<file path="src/rtl/ess_trigger_gen.sv">
// rtl/ess_trigger_gen.sv - emergency stop signal initiator driven by sampled hard braking
//
// Purpose:
//   Watches vehicle speed on a periodic sample strobe and, once hard braking
//   has been seen on CONFIRM_SAMPLES consecutive samples, emits a one-cycle
//   ess_trigger pulse for the hazard-light block. While braking stays hard the
//   pulse is repeated every REFRESH_TICKS samples so the flash never lapses.
//   Leaving hard braking passes through a COOLDOWN of COOLDOWN_TICKS samples.
//
// Ports:
//   clk              in   system clock
//   rst              in   asynchronous active-high reset
//   tick_sample      in   one-cycle sample strobe
//   speed[7:0]       in   current speed in km/h, unsigned
//   brake_pressed    in   brake pedal level
//   is_accel_pressed in   accelerator pedal level
//   ess_trigger      out  one-cycle hazard flash request
//   ess_state[1:0]   out  0 IDLE, 1 MONITOR, 2 HOLD, 3 COOLDOWN
//   ess_event_count  out  initial fires (refreshes excluded), saturating at 255

module ess_trigger_gen #(
  parameter int unsigned MIN_SPEED       = 30,
  parameter int unsigned DECEL_THRESH    = 2,
  parameter int unsigned CONFIRM_SAMPLES = 3,
  parameter int unsigned REFRESH_TICKS   = 20,
  parameter int unsigned COOLDOWN_TICKS  = 10
) (
  input  logic       clk,
  input  logic       rst,
  input  logic       tick_sample,
  input  logic [7:0] speed,
  input  logic       brake_pressed,
  input  logic       is_accel_pressed,
  output logic       ess_trigger,
  output logic [1:0] ess_state,
  output logic [7:0] ess_event_count
);

  typedef enum logic [1:0] {
    S_IDLE     = 2'd0,
    S_MONITOR  = 2'd1,
    S_HOLD     = 2'd2,
    S_COOLDOWN = 2'd3
  } state_e;

  localparam logic [7:0] MIN_SPEED_C = 8'(MIN_SPEED);
  localparam logic [7:0] DECEL_C     = 8'(DECEL_THRESH);
  localparam logic [7:0] CONFIRM_C   = 8'(CONFIRM_SAMPLES);
  localparam logic [7:0] REFRESH_C   = 8'(REFRESH_TICKS);
  localparam logic [7:0] COOLDOWN_C  = 8'(COOLDOWN_TICKS);

  state_e     state_q, state_d;
  logic [7:0] hit_cnt_q, hit_cnt_d;
  logic [7:0] refresh_cnt_q, refresh_cnt_d;
  logic [7:0] cd_cnt_q, cd_cnt_d;
  logic [7:0] prev_speed_q, prev_speed_d;
  logic       prev_valid_q, prev_valid_d;
  logic       trig_q, trig_d;
  logic [7:0] event_cnt_q, event_cnt_d;

  logic [7:0] decel;
  logic       qualify;
  logic [7:0] hit_inc;
  logic [7:0] refresh_inc;
  logic [7:0] cd_dec;

  // Unsigned drop only; a speed increase reads as zero deceleration.
  assign decel = (prev_speed_q > speed) ? (prev_speed_q - speed) : 8'd0;

  // Accelerator in the qualify term is what suppresses a pulse on a tick
  // where the confirm count would otherwise complete.
  assign qualify = prev_valid_q & brake_pressed & ~is_accel_pressed &
                   (prev_speed_q >= MIN_SPEED_C) & (decel >= DECEL_C);

  assign hit_inc     = hit_cnt_q + 8'd1;
  assign refresh_inc = refresh_cnt_q + 8'd1;
  assign cd_dec      = cd_cnt_q - 8'd1;

  always_comb begin
    state_d       = state_q;
    hit_cnt_d     = hit_cnt_q;
    refresh_cnt_d = refresh_cnt_q;
    cd_cnt_d      = cd_cnt_q;
    prev_speed_d  = prev_speed_q;
    prev_valid_d  = prev_valid_q;
    event_cnt_d   = event_cnt_q;
    trig_d        = 1'b0;

    if (tick_sample) begin
      prev_speed_d = speed;
      prev_valid_d = 1'b1;
      // The first tick after reset only primes prev_speed.
      if (prev_valid_q) begin
        unique case (state_q)
          S_IDLE: begin
            if (brake_pressed) begin
              state_d   = S_MONITOR;
              hit_cnt_d = qualify ? 8'd1 : 8'd0;
            end
          end
          S_MONITOR: begin
            if (qualify) begin
              hit_cnt_d = hit_inc;
              if (hit_inc >= CONFIRM_C) begin
                trig_d        = 1'b1;
                event_cnt_d   = (event_cnt_q == 8'hFF) ? 8'hFF : event_cnt_q + 8'd1;
                refresh_cnt_d = 8'd0;
                state_d       = S_HOLD;
              end
            end else begin
              hit_cnt_d = 8'd0;
              if (!brake_pressed) begin
                state_d = S_IDLE;
              end
            end
          end
          S_HOLD: begin
            if (is_accel_pressed || !brake_pressed || (speed == 8'd0)) begin
              state_d  = S_COOLDOWN;
              cd_cnt_d = COOLDOWN_C;
            end else if (qualify) begin
              if (refresh_inc >= REFRESH_C) begin
                trig_d        = 1'b1;
                refresh_cnt_d = 8'd0;
              end else begin
                refresh_cnt_d = refresh_inc;
              end
            end else begin
              refresh_cnt_d = 8'd0;
            end
          end
          S_COOLDOWN: begin
            cd_cnt_d = cd_dec;
            if (cd_dec == 8'd0) begin
              state_d   = S_IDLE;
              hit_cnt_d = 8'd0;
            end
          end
          default: state_d = S_IDLE;
        endcase
      end
    end else if ((state_q == S_HOLD) && is_accel_pressed) begin
      // Accelerator ends HOLD immediately, not just on the next sample.
      state_d  = S_COOLDOWN;
      cd_cnt_d = COOLDOWN_C;
    end
  end

  always_ff @(posedge clk or posedge rst) begin
    if (rst) begin
      state_q       <= S_IDLE;
      hit_cnt_q     <= 8'd0;
      refresh_cnt_q <= 8'd0;
      cd_cnt_q      <= 8'd0;
      prev_speed_q  <= 8'd0;
      prev_valid_q  <= 1'b0;
      trig_q        <= 1'b0;
      event_cnt_q   <= 8'd0;
    end else begin
      state_q       <= state_d;
      hit_cnt_q     <= hit_cnt_d;
      refresh_cnt_q <= refresh_cnt_d;
      cd_cnt_q      <= cd_cnt_d;
      prev_speed_q  <= prev_speed_d;
      prev_valid_q  <= prev_valid_d;
      trig_q        <= trig_d;
      event_cnt_q   <= event_cnt_d;
    end
  end

  assign ess_trigger     = trig_q;
  assign ess_state       = state_q;
  assign ess_event_count = event_cnt_q;

endmodule

</file>
<file path="config.mk">
export PLATFORM = asap7
export DESIGN_NAME = ess_trigger_gen
export DESIGN_NICKNAME = d
export VERILOG_FILES = /design/src/rtl/ess_trigger_gen.sv
export SDC_FILE = /design/constraint.sdc
export NUM_CORES = 1
export LEC_CHECK = 0
export CAP_MARGIN = 40
export CORE_ASPECT_RATIO = 1.5
export CORE_MARGIN = 2.5
export CORE_UTILIZATION = 45
export CORNER = BC
export DETAILED_ROUTE_END_ITERATION = 7
export DONT_BUFFER_PORTS = 1
export GPL_TIMING_DRIVEN = 0
export PLACE_DENSITY = 0.67
export SKIP_LAST_GASP = 1
export SLEW_MARGIN = 20
export SYNTH_ARGS = -nofsm -noshare
export SYNTH_HDL_FRONTEND = slang
export SYNTH_SLANG_ARGS = --single-unit
</file>
<file path="constraint.sdc">
# times in ps, capacitances in fF
create_clock -name clk -period 585 [get_ports clk]
set_clock_uncertainty 15 [all_clocks]
set_input_delay 29.25 -clock clk [delete_from_list [all_inputs] [get_ports clk]]
set_output_delay 29.25 -clock clk [all_outputs]
set_load 2 [all_outputs]
</file>
==> out/results.ini, run 1 <==
[status]
outcome = completed

[critical_path]
crit_path_end = ess_event_count[2]
slowest_delay_ps = 58
r2r-end = ess_event_count[2]
cp_num_cells = 11
cp_top_family = simple AND/OR/NAND/NOR gates
r2r_slack_ps = 220
startpoint = prev_speed_q[1]
path_cells = INVx1, FAx1, MAJx2, MAJx2, XNOR2x2, OR4x1, OR5x1, AND2x4, BUFx3, NAND2x1, OA211x2
crit_fanout = 10
cp.required_ps = 600
r2r_cells = 11
worstSetupPathType = flip-flop to flip-flop
r2r-start = prev_speed_q[1]
critPathMostFrequentCell = MAJx2
crit_slowest_cell = DFFASRHQNx1
arrival_ps = 379
path_buf_inv = 2
start_kind = flip-flop
endpoint_kind = flip-flop

[detailed_routing]
route.detailed.drc = 0
dr.max_layer_used = M5
m2Wirelength_um = 292
wirelength_um = 870
drt_iter0_markers = 99
ant_nets = 0
routedWlPerCell_um = 1.77
avgViaCountPerCell = 6.51
drt-pass1-iter-count = 4
routed-wl-m4_um = 78
dr_total_vias = 3196
m3_length_um = 474

[power]
leakagePower_nw = 26.9
peakVddDrop_mv = 1.53
p_per_area_mw_per_mm2 = 6530

[cts]
clock-sinks = 41
tritoncts = done
clockRootBuffer = BUFx4
path_clk_slew_ps = 18
cts_buffers = 5
post-cts-setup-buffer-count = 0
cts-htree-levels = 2
clockBufferDepth = 2
insertion_delay_ps = 42

[floorplan]
core_um2 = 95.6
dieHeight_um = 17.1
die_area_um2 = 224
rows = 44
io_pins = 24
fp.dieW_um = 13.1
initial_core_util_pct = 46.2

[synth]
ys.flop_type = DFFASRHQNx1
syn_area_um2 = 44.1
ys_warn_count = 1
synthCells = 331
yosysTopAreaCell = DFFASRHQNx1
yosysSeqAreaShare_pct = 35.2
ys_seq_elements = 41
synthArstFlopShare_pct = 100
yosysUniqueCellTypes = 42
syn_avg_cell_area_um2 = 0.133
synth_top_area_share_pct = 35.2
synthTopCellsByArea = DFFASRHQNx1 35%, AO21x1 5.4%, NAND2x1 4.6%

[timing]
worstMarginPinSlew_ps = 51.4
fin_ws_ps = 220
min_period_ps = 365
slew_headroom_pct = 83.9
finalMaxSlewViolations = 0
period_share_pct = 62.3
grt_setup_unrepaired = false
hold_viol_final = 0
worst_hold_slack_ps = 2.53
fmax_ghz = 2.74
setup_viol = 0
finalSetupTns_ps = 0

[global_route]
grt.overflow.total = 0
grt_max_degree = 18
grt_pass1_vias = 3064
grt_pass1_wl_um = 1390
grt_usage_pct = 4.70

[placement]
io_buffers = 0
dp_hpwl_um = 676
place.gp.congestion = 0.557
dp_cells = 461
post-place-ws_ps = 223

[layout]
stdcell_count = 491
drive_gt1_share_pct = 30.0
fin_util_pct = 53.6
antenna_cells = 0
syn_to_final_growth_pct = 16.1
nNetsFinal = 416

[run]
maxCapViolations = 0

[worst_hold_path]
min_path_type = input port to flip-flop
hold_start = speed[3]

==> placed cells by master, fill, tap and decap left out, types with 4 or more instances in the layout <==
cell type / Yosys / routed
INVx1: 45 / 45
DFFASRHQNx1: 41 / 41
TIEHIx1: 1 / 41
BUFx2: 11 / 34
AO21x1: 27 / 27
NAND2x1: 23 / 23
NOR2x1: 16 / 16
AND2x2: 15 / 15
AND3x1: 13 / 13
OA21x2: 12 / 12
OR3x1: 12 / 12
OR4x1: 9 / 9
OR2x2: 9 / 9
AND4x1: 8 / 8
XNOR2x2: 8 / 8
AOI21x1: 8 / 8
XOR2x2: 7 / 7
AO32x1: 7 / 7
AND5x1: 6 / 6
OAI21x1: 6 / 6
BUFx4: 0 / 5
BUFx6f: 3 / 4
MAJx2: 4 / 4
OA211x2: 4 / 4
OR5x1: 4 / 4
==> Yosys cell counts, types with 9 or more instances <==
cell / instances
AND3x1: 13
DFFASRHQNx1: 41
INVx1: 45
OA21x2: 12
OR4x1: 9
AND2x2: 15
OR3x1: 12
NAND2x1: 23
NOR2x1: 16
BUFx2: 11
OR2x2: 9
AO21x1: 27
==> worst min-delay path by stage <==
stage | end | slack [ps] | depth (start not counted)
after floorplan | prev_speed_q[0] | 19 | 1
after global placement | prev_speed_q[6] | 19 | 1
after detailed placement | prev_speed_q[6] | 20 | 1
after CTS | prev_speed_q[3] | 0.6 | 4
after global routing | prev_speed_q[3] | 0.4 | 4
final | prev_speed_q[3] | 3 | 4
==> registers in the layout, summed over array words and instances (netlist names) <==
register / count
cd_cnt_q: 8
ess_event_count: 8
ess_state: 2
ess_trigger: 1
hit_cnt_q: 8
prev_speed_q: 8
prev_valid_q: 1
refresh_cnt_q: 5
==> kinds of logic (layout without fill, tap and decap cells) <==
group                      after synthesis  in the layout  share of synthesized area (%)
AOI/OAI and AO/OA                       85             85                           23.2
xor gates and xnor gates                16             16                           5.85
adders and majority gates                5              5                           1.65
buffers and inverters                   63             95                           8.19
DFF                                     41             41                           35.2
other                                    1             41                         0.0991
and+or+nand+nor                        120            120                           25.8
==> tightest hold or removal path, stage by stage <==
cell     delay (ps)
BUFx2            17
INVx1             9
NAND2x1           6
OA21x2           11
==> routing by layer <==
metal / vias to the layer above / GRT usage [%]
M7: - / 0
M6: 0 / 0
M5: 0 / 1.68
M4: 17 / 1.88
M3: 129 / 10.3
M2: 1795 / 8.74
M1: 1255 / -
==> repair_timing <==
item                      CTS  global route
gates resized for setup     0             0
hold buffers               22             0
hold endpoints to repair   20             0
==> layout make-up <==
type	count	area [um^2]
clock buffers	7	0.758
fillers	544	44.3
tie cells	41	1.79
clock inverters	1	0.0729
well taps	88	2.57
repair buffers	24	1.95
plain buffers	18	1.65
inverters	45	1.97
multi-input cells	226	24.9
flip-flops and latches	41	15.5
==> through the flow <==
step / total power, mW / instance area [um^2]
after floorplan: 0.251 / 45.9
after global placement: 0.265 / 48.5
after CTS: 0.337 / 51.2
after global routing: 0.348 / 51.2
after detailed placement: 0.267 / 48.8
final: 0.335 / 51.2
==> power by group <==
part / internal [mW] / switching (mW) / total, mW
registers: 0.0971 / 0.0137 / 0.111
logic: 0.0751 / 0.0825 / 0.158
clock network: 0.0312 / 0.0351 / 0.0663
Note: power is estimated with default switching activity, not from simulation.
==> run 2: changes to the inputs <==
==> constraint.sdc (replaced) <==
# times in ps, capacitances in fF
create_clock -name clk -period 380 [get_ports clk]
set_clock_uncertainty 15 [all_clocks]
set_input_delay 19 -clock clk [delete_from_list [all_inputs] [get_ports clk]]
set_output_delay 19 -clock clk [all_outputs]
set_load 2 [all_outputs]
==> out/results.ini, run 2 (synthesis gave the netlist of run 1 again) <==
[status]
outcome = completed  ; unchanged

[floorplan]
rows = 44  ; unchanged
die_area_um2 = 224  ; unchanged
fp.dieW_um = 13.1  ; unchanged
initial_core_util_pct = 46.2  ; unchanged
core_um2 = 95.6  ; unchanged
io_pins = 24  ; unchanged
dieHeight_um = 17.1  ; unchanged

[cts]
insertion_delay_ps = 42  ; about the same
cts_resized = 0  ; unchanged
path_clk_slew_ps = 18  ; about the same
cts_buffers = 5  ; unchanged
tritoncts = done  ; unchanged
clockRootBuffer = BUFx4  ; unchanged
clockBufferDepth = 2  ; unchanged
cts-htree-levels = 2  ; unchanged
clock-sinks = 41  ; unchanged

[placement]
io_buffers = 0  ; unchanged
place.gp.congestion = 0.557  ; unchanged
post-place-ws_ps = 18.1  ; was 223 ps
dp_hpwl_um = 676  ; unchanged

[detailed_routing]
drt_iter0_markers = 109  ; was 99
routedWlPerCell_um = 1.76  ; was 1.77 um
drt-pass1-iter-count = 4  ; unchanged
avgViaCountPerCell = 6.50  ; was 6.51
dr_total_vias = 3269  ; was 3,196
m2Wirelength_um = 294  ; was 292 um
m3_length_um = 488  ; was 474 um
route.detailed.drc = 0  ; unchanged
wirelength_um = 885  ; was 870 um
routed-wl-m4_um = 79  ; was 78 um
ant_nets = 0  ; unchanged

[timing]
grt_setup_unrepaired = false  ; unchanged
fin_ws_ps = 15.8  ; was 220 ps
fmax_ghz = 2.75  ; was 2.74 GHz
worstMarginPinSlew_ps = 50.8  ; was 51.4 ps
setup_viol = 0  ; unchanged
slew_headroom_pct = 84.1  ; was 83.9%
finalSetupTns_ps = 0  ; unchanged
min_period_ps = 364  ; was 365 ps
hold_viol_final = 0  ; unchanged
finalMaxSlewViolations = 0  ; unchanged
period_share_pct = 95.8  ; was 62.3%

[layout]
syn_to_final_growth_pct = 18.1  ; was 16.1%
nNetsFinal = 428  ; was 416
final_common_cell = BUFx2  ; was INVx1
fillers = 539  ; was 544
drive_gt1_share_pct = 32.0  ; was 30.0%
most-common-layout-cells = 46 x BUFx2, 45 x INVx1, 41 x DFFASRHQNx1, 41 x TIEHIx1, 27 x AO21x1  ; was 45 x INVx1, 41 x DFFASRHQNx1, 41 x TIEHIx1
antenna_cells = 0  ; unchanged

[power]
p_per_area_mw_per_mm2 = 9940  ; was 6530 mW/mm^2
leakagePower_nw = 27.5  ; was 26.9 nW
peakVddDrop_mv = 2.35  ; was 1.53 mV
power_mw = 0.518  ; was 0.335 mW

[critical_path]
cp_top_family = simple AND/OR/NAND/NOR gates  ; unchanged
crit_fanout = 10  ; unchanged
endpoint_kind = flip-flop  ; unchanged
cp.required_ps = 394  ; was 600 ps
path_cells = INVx1, FAx1, MAJx2, MAJx2, XNOR2x2, OR4x1, OR5x1, AND2x4, BUFx3, NAND2x1, OA211x2  ; unchanged
critPathMostFrequentCell = MAJx2  ; unchanged
arrival_ps = 379  ; about the same
worstSetupPathType = flip-flop to flip-flop  ; unchanged
start_kind = flip-flop  ; unchanged
path_buf_inv = 2  ; unchanged
crit_slowest_cell = DFFASRHQNx1  ; unchanged
slowest_delay_ps = 58  ; about the same

[global_route]
grt_pass1_vias = 3130  ; was 3,064
grt.overflow.total = 0  ; unchanged
grt_usage_pct = 4.83  ; was 4.70%
grt_pass1_wl_um = 1430  ; was 1390 um
grt_max_degree = 18  ; unchanged

[worst_hold_path]
min_path_type = input port to asynchronous set/reset pin  ; was input port to flip-flop

[run]
maxCapViolations = 0  ; unchanged

-- run 2: cell types whose count changed in the layout (fill, tap and decap cells not counted), sizes merged --
cell  delta
BUF     +12
-- run 2: power by group --
group          total, mW  switching [mW]  internal, mW
Clock              0.102          0.0538        0.0481
Combinational      0.246           0.128         0.118
Sequential         0.171          0.0211         0.150
Total              0.518           0.203         0.316
-- run 2: timing repair --
item	4_1_cts	5_1_grt
hold endpoints to repair	36	0
hold buffers	34	0
setup buffers	0	0
-- run 2: layout make-up --
type	instances	area [um^2]	share of cell area [%]
Multi-Input combinational cell	226	24.9	47.9
Sequential cell	41	15.5	29.8
Timing Repair Buffer	36	2.83	5.43
Tap cell	88	2.57	4.92
Inverter	45	1.97	3.78
Tie cell	41	1.79	3.44
Buffer	18	1.65	3.16
Clock buffer	7	0.758	1.45
Clock inverter	1	0.0729	0.140
-- run 2: final timing paths --
path                                  from            endpoint  slack [ps]  depth (start not counted)
setup reg to reg           prev_speed_q[1]  ess_event_count[2]          16                         11
min in group clk               tick_sample  ess_event_count[6]           4                          4
max in group asynchronous              rst        prev_valid_q         300                          7
hold / removal                         rst         cd_cnt_q[1]           3                          5
hold reg to reg               prev_valid_q        prev_valid_q          24                          1
setup / recovery           prev_speed_q[1]  ess_event_count[2]          16                         11
-- run 2: worst min-delay path: cells and delay by family --
kind                   cells  cell delay, ps
buffers and inverters      5              65
-- run 2: per-layer routing --
layer | up-vias | share of wire (%) | GRT usage, %
M4 | 13 | 8.9 | 1.88
M2 | 1840 | 33 | 8.90
M3 | 137 | 55 | 10.7
M5 | 0 | 2.6 | 1.66
M1 | 1279 | - | -
M7 | - | 0 | 0
M6 | 0 | 0 | 0
-- run 2: stage by stage --
step	instance area [um^2]	hold slack (ps)	util [%]	instances
final	52.1	3.15	54.5	503
after global routing	52.1	2.91	54.5	503
after global placement	48.5	9.19	50.7	459
after floorplan	45.9	8.43	-	371
after detailed placement	48.8	9.48	51.1	461
after CTS	52.1	2.42	54.5	503
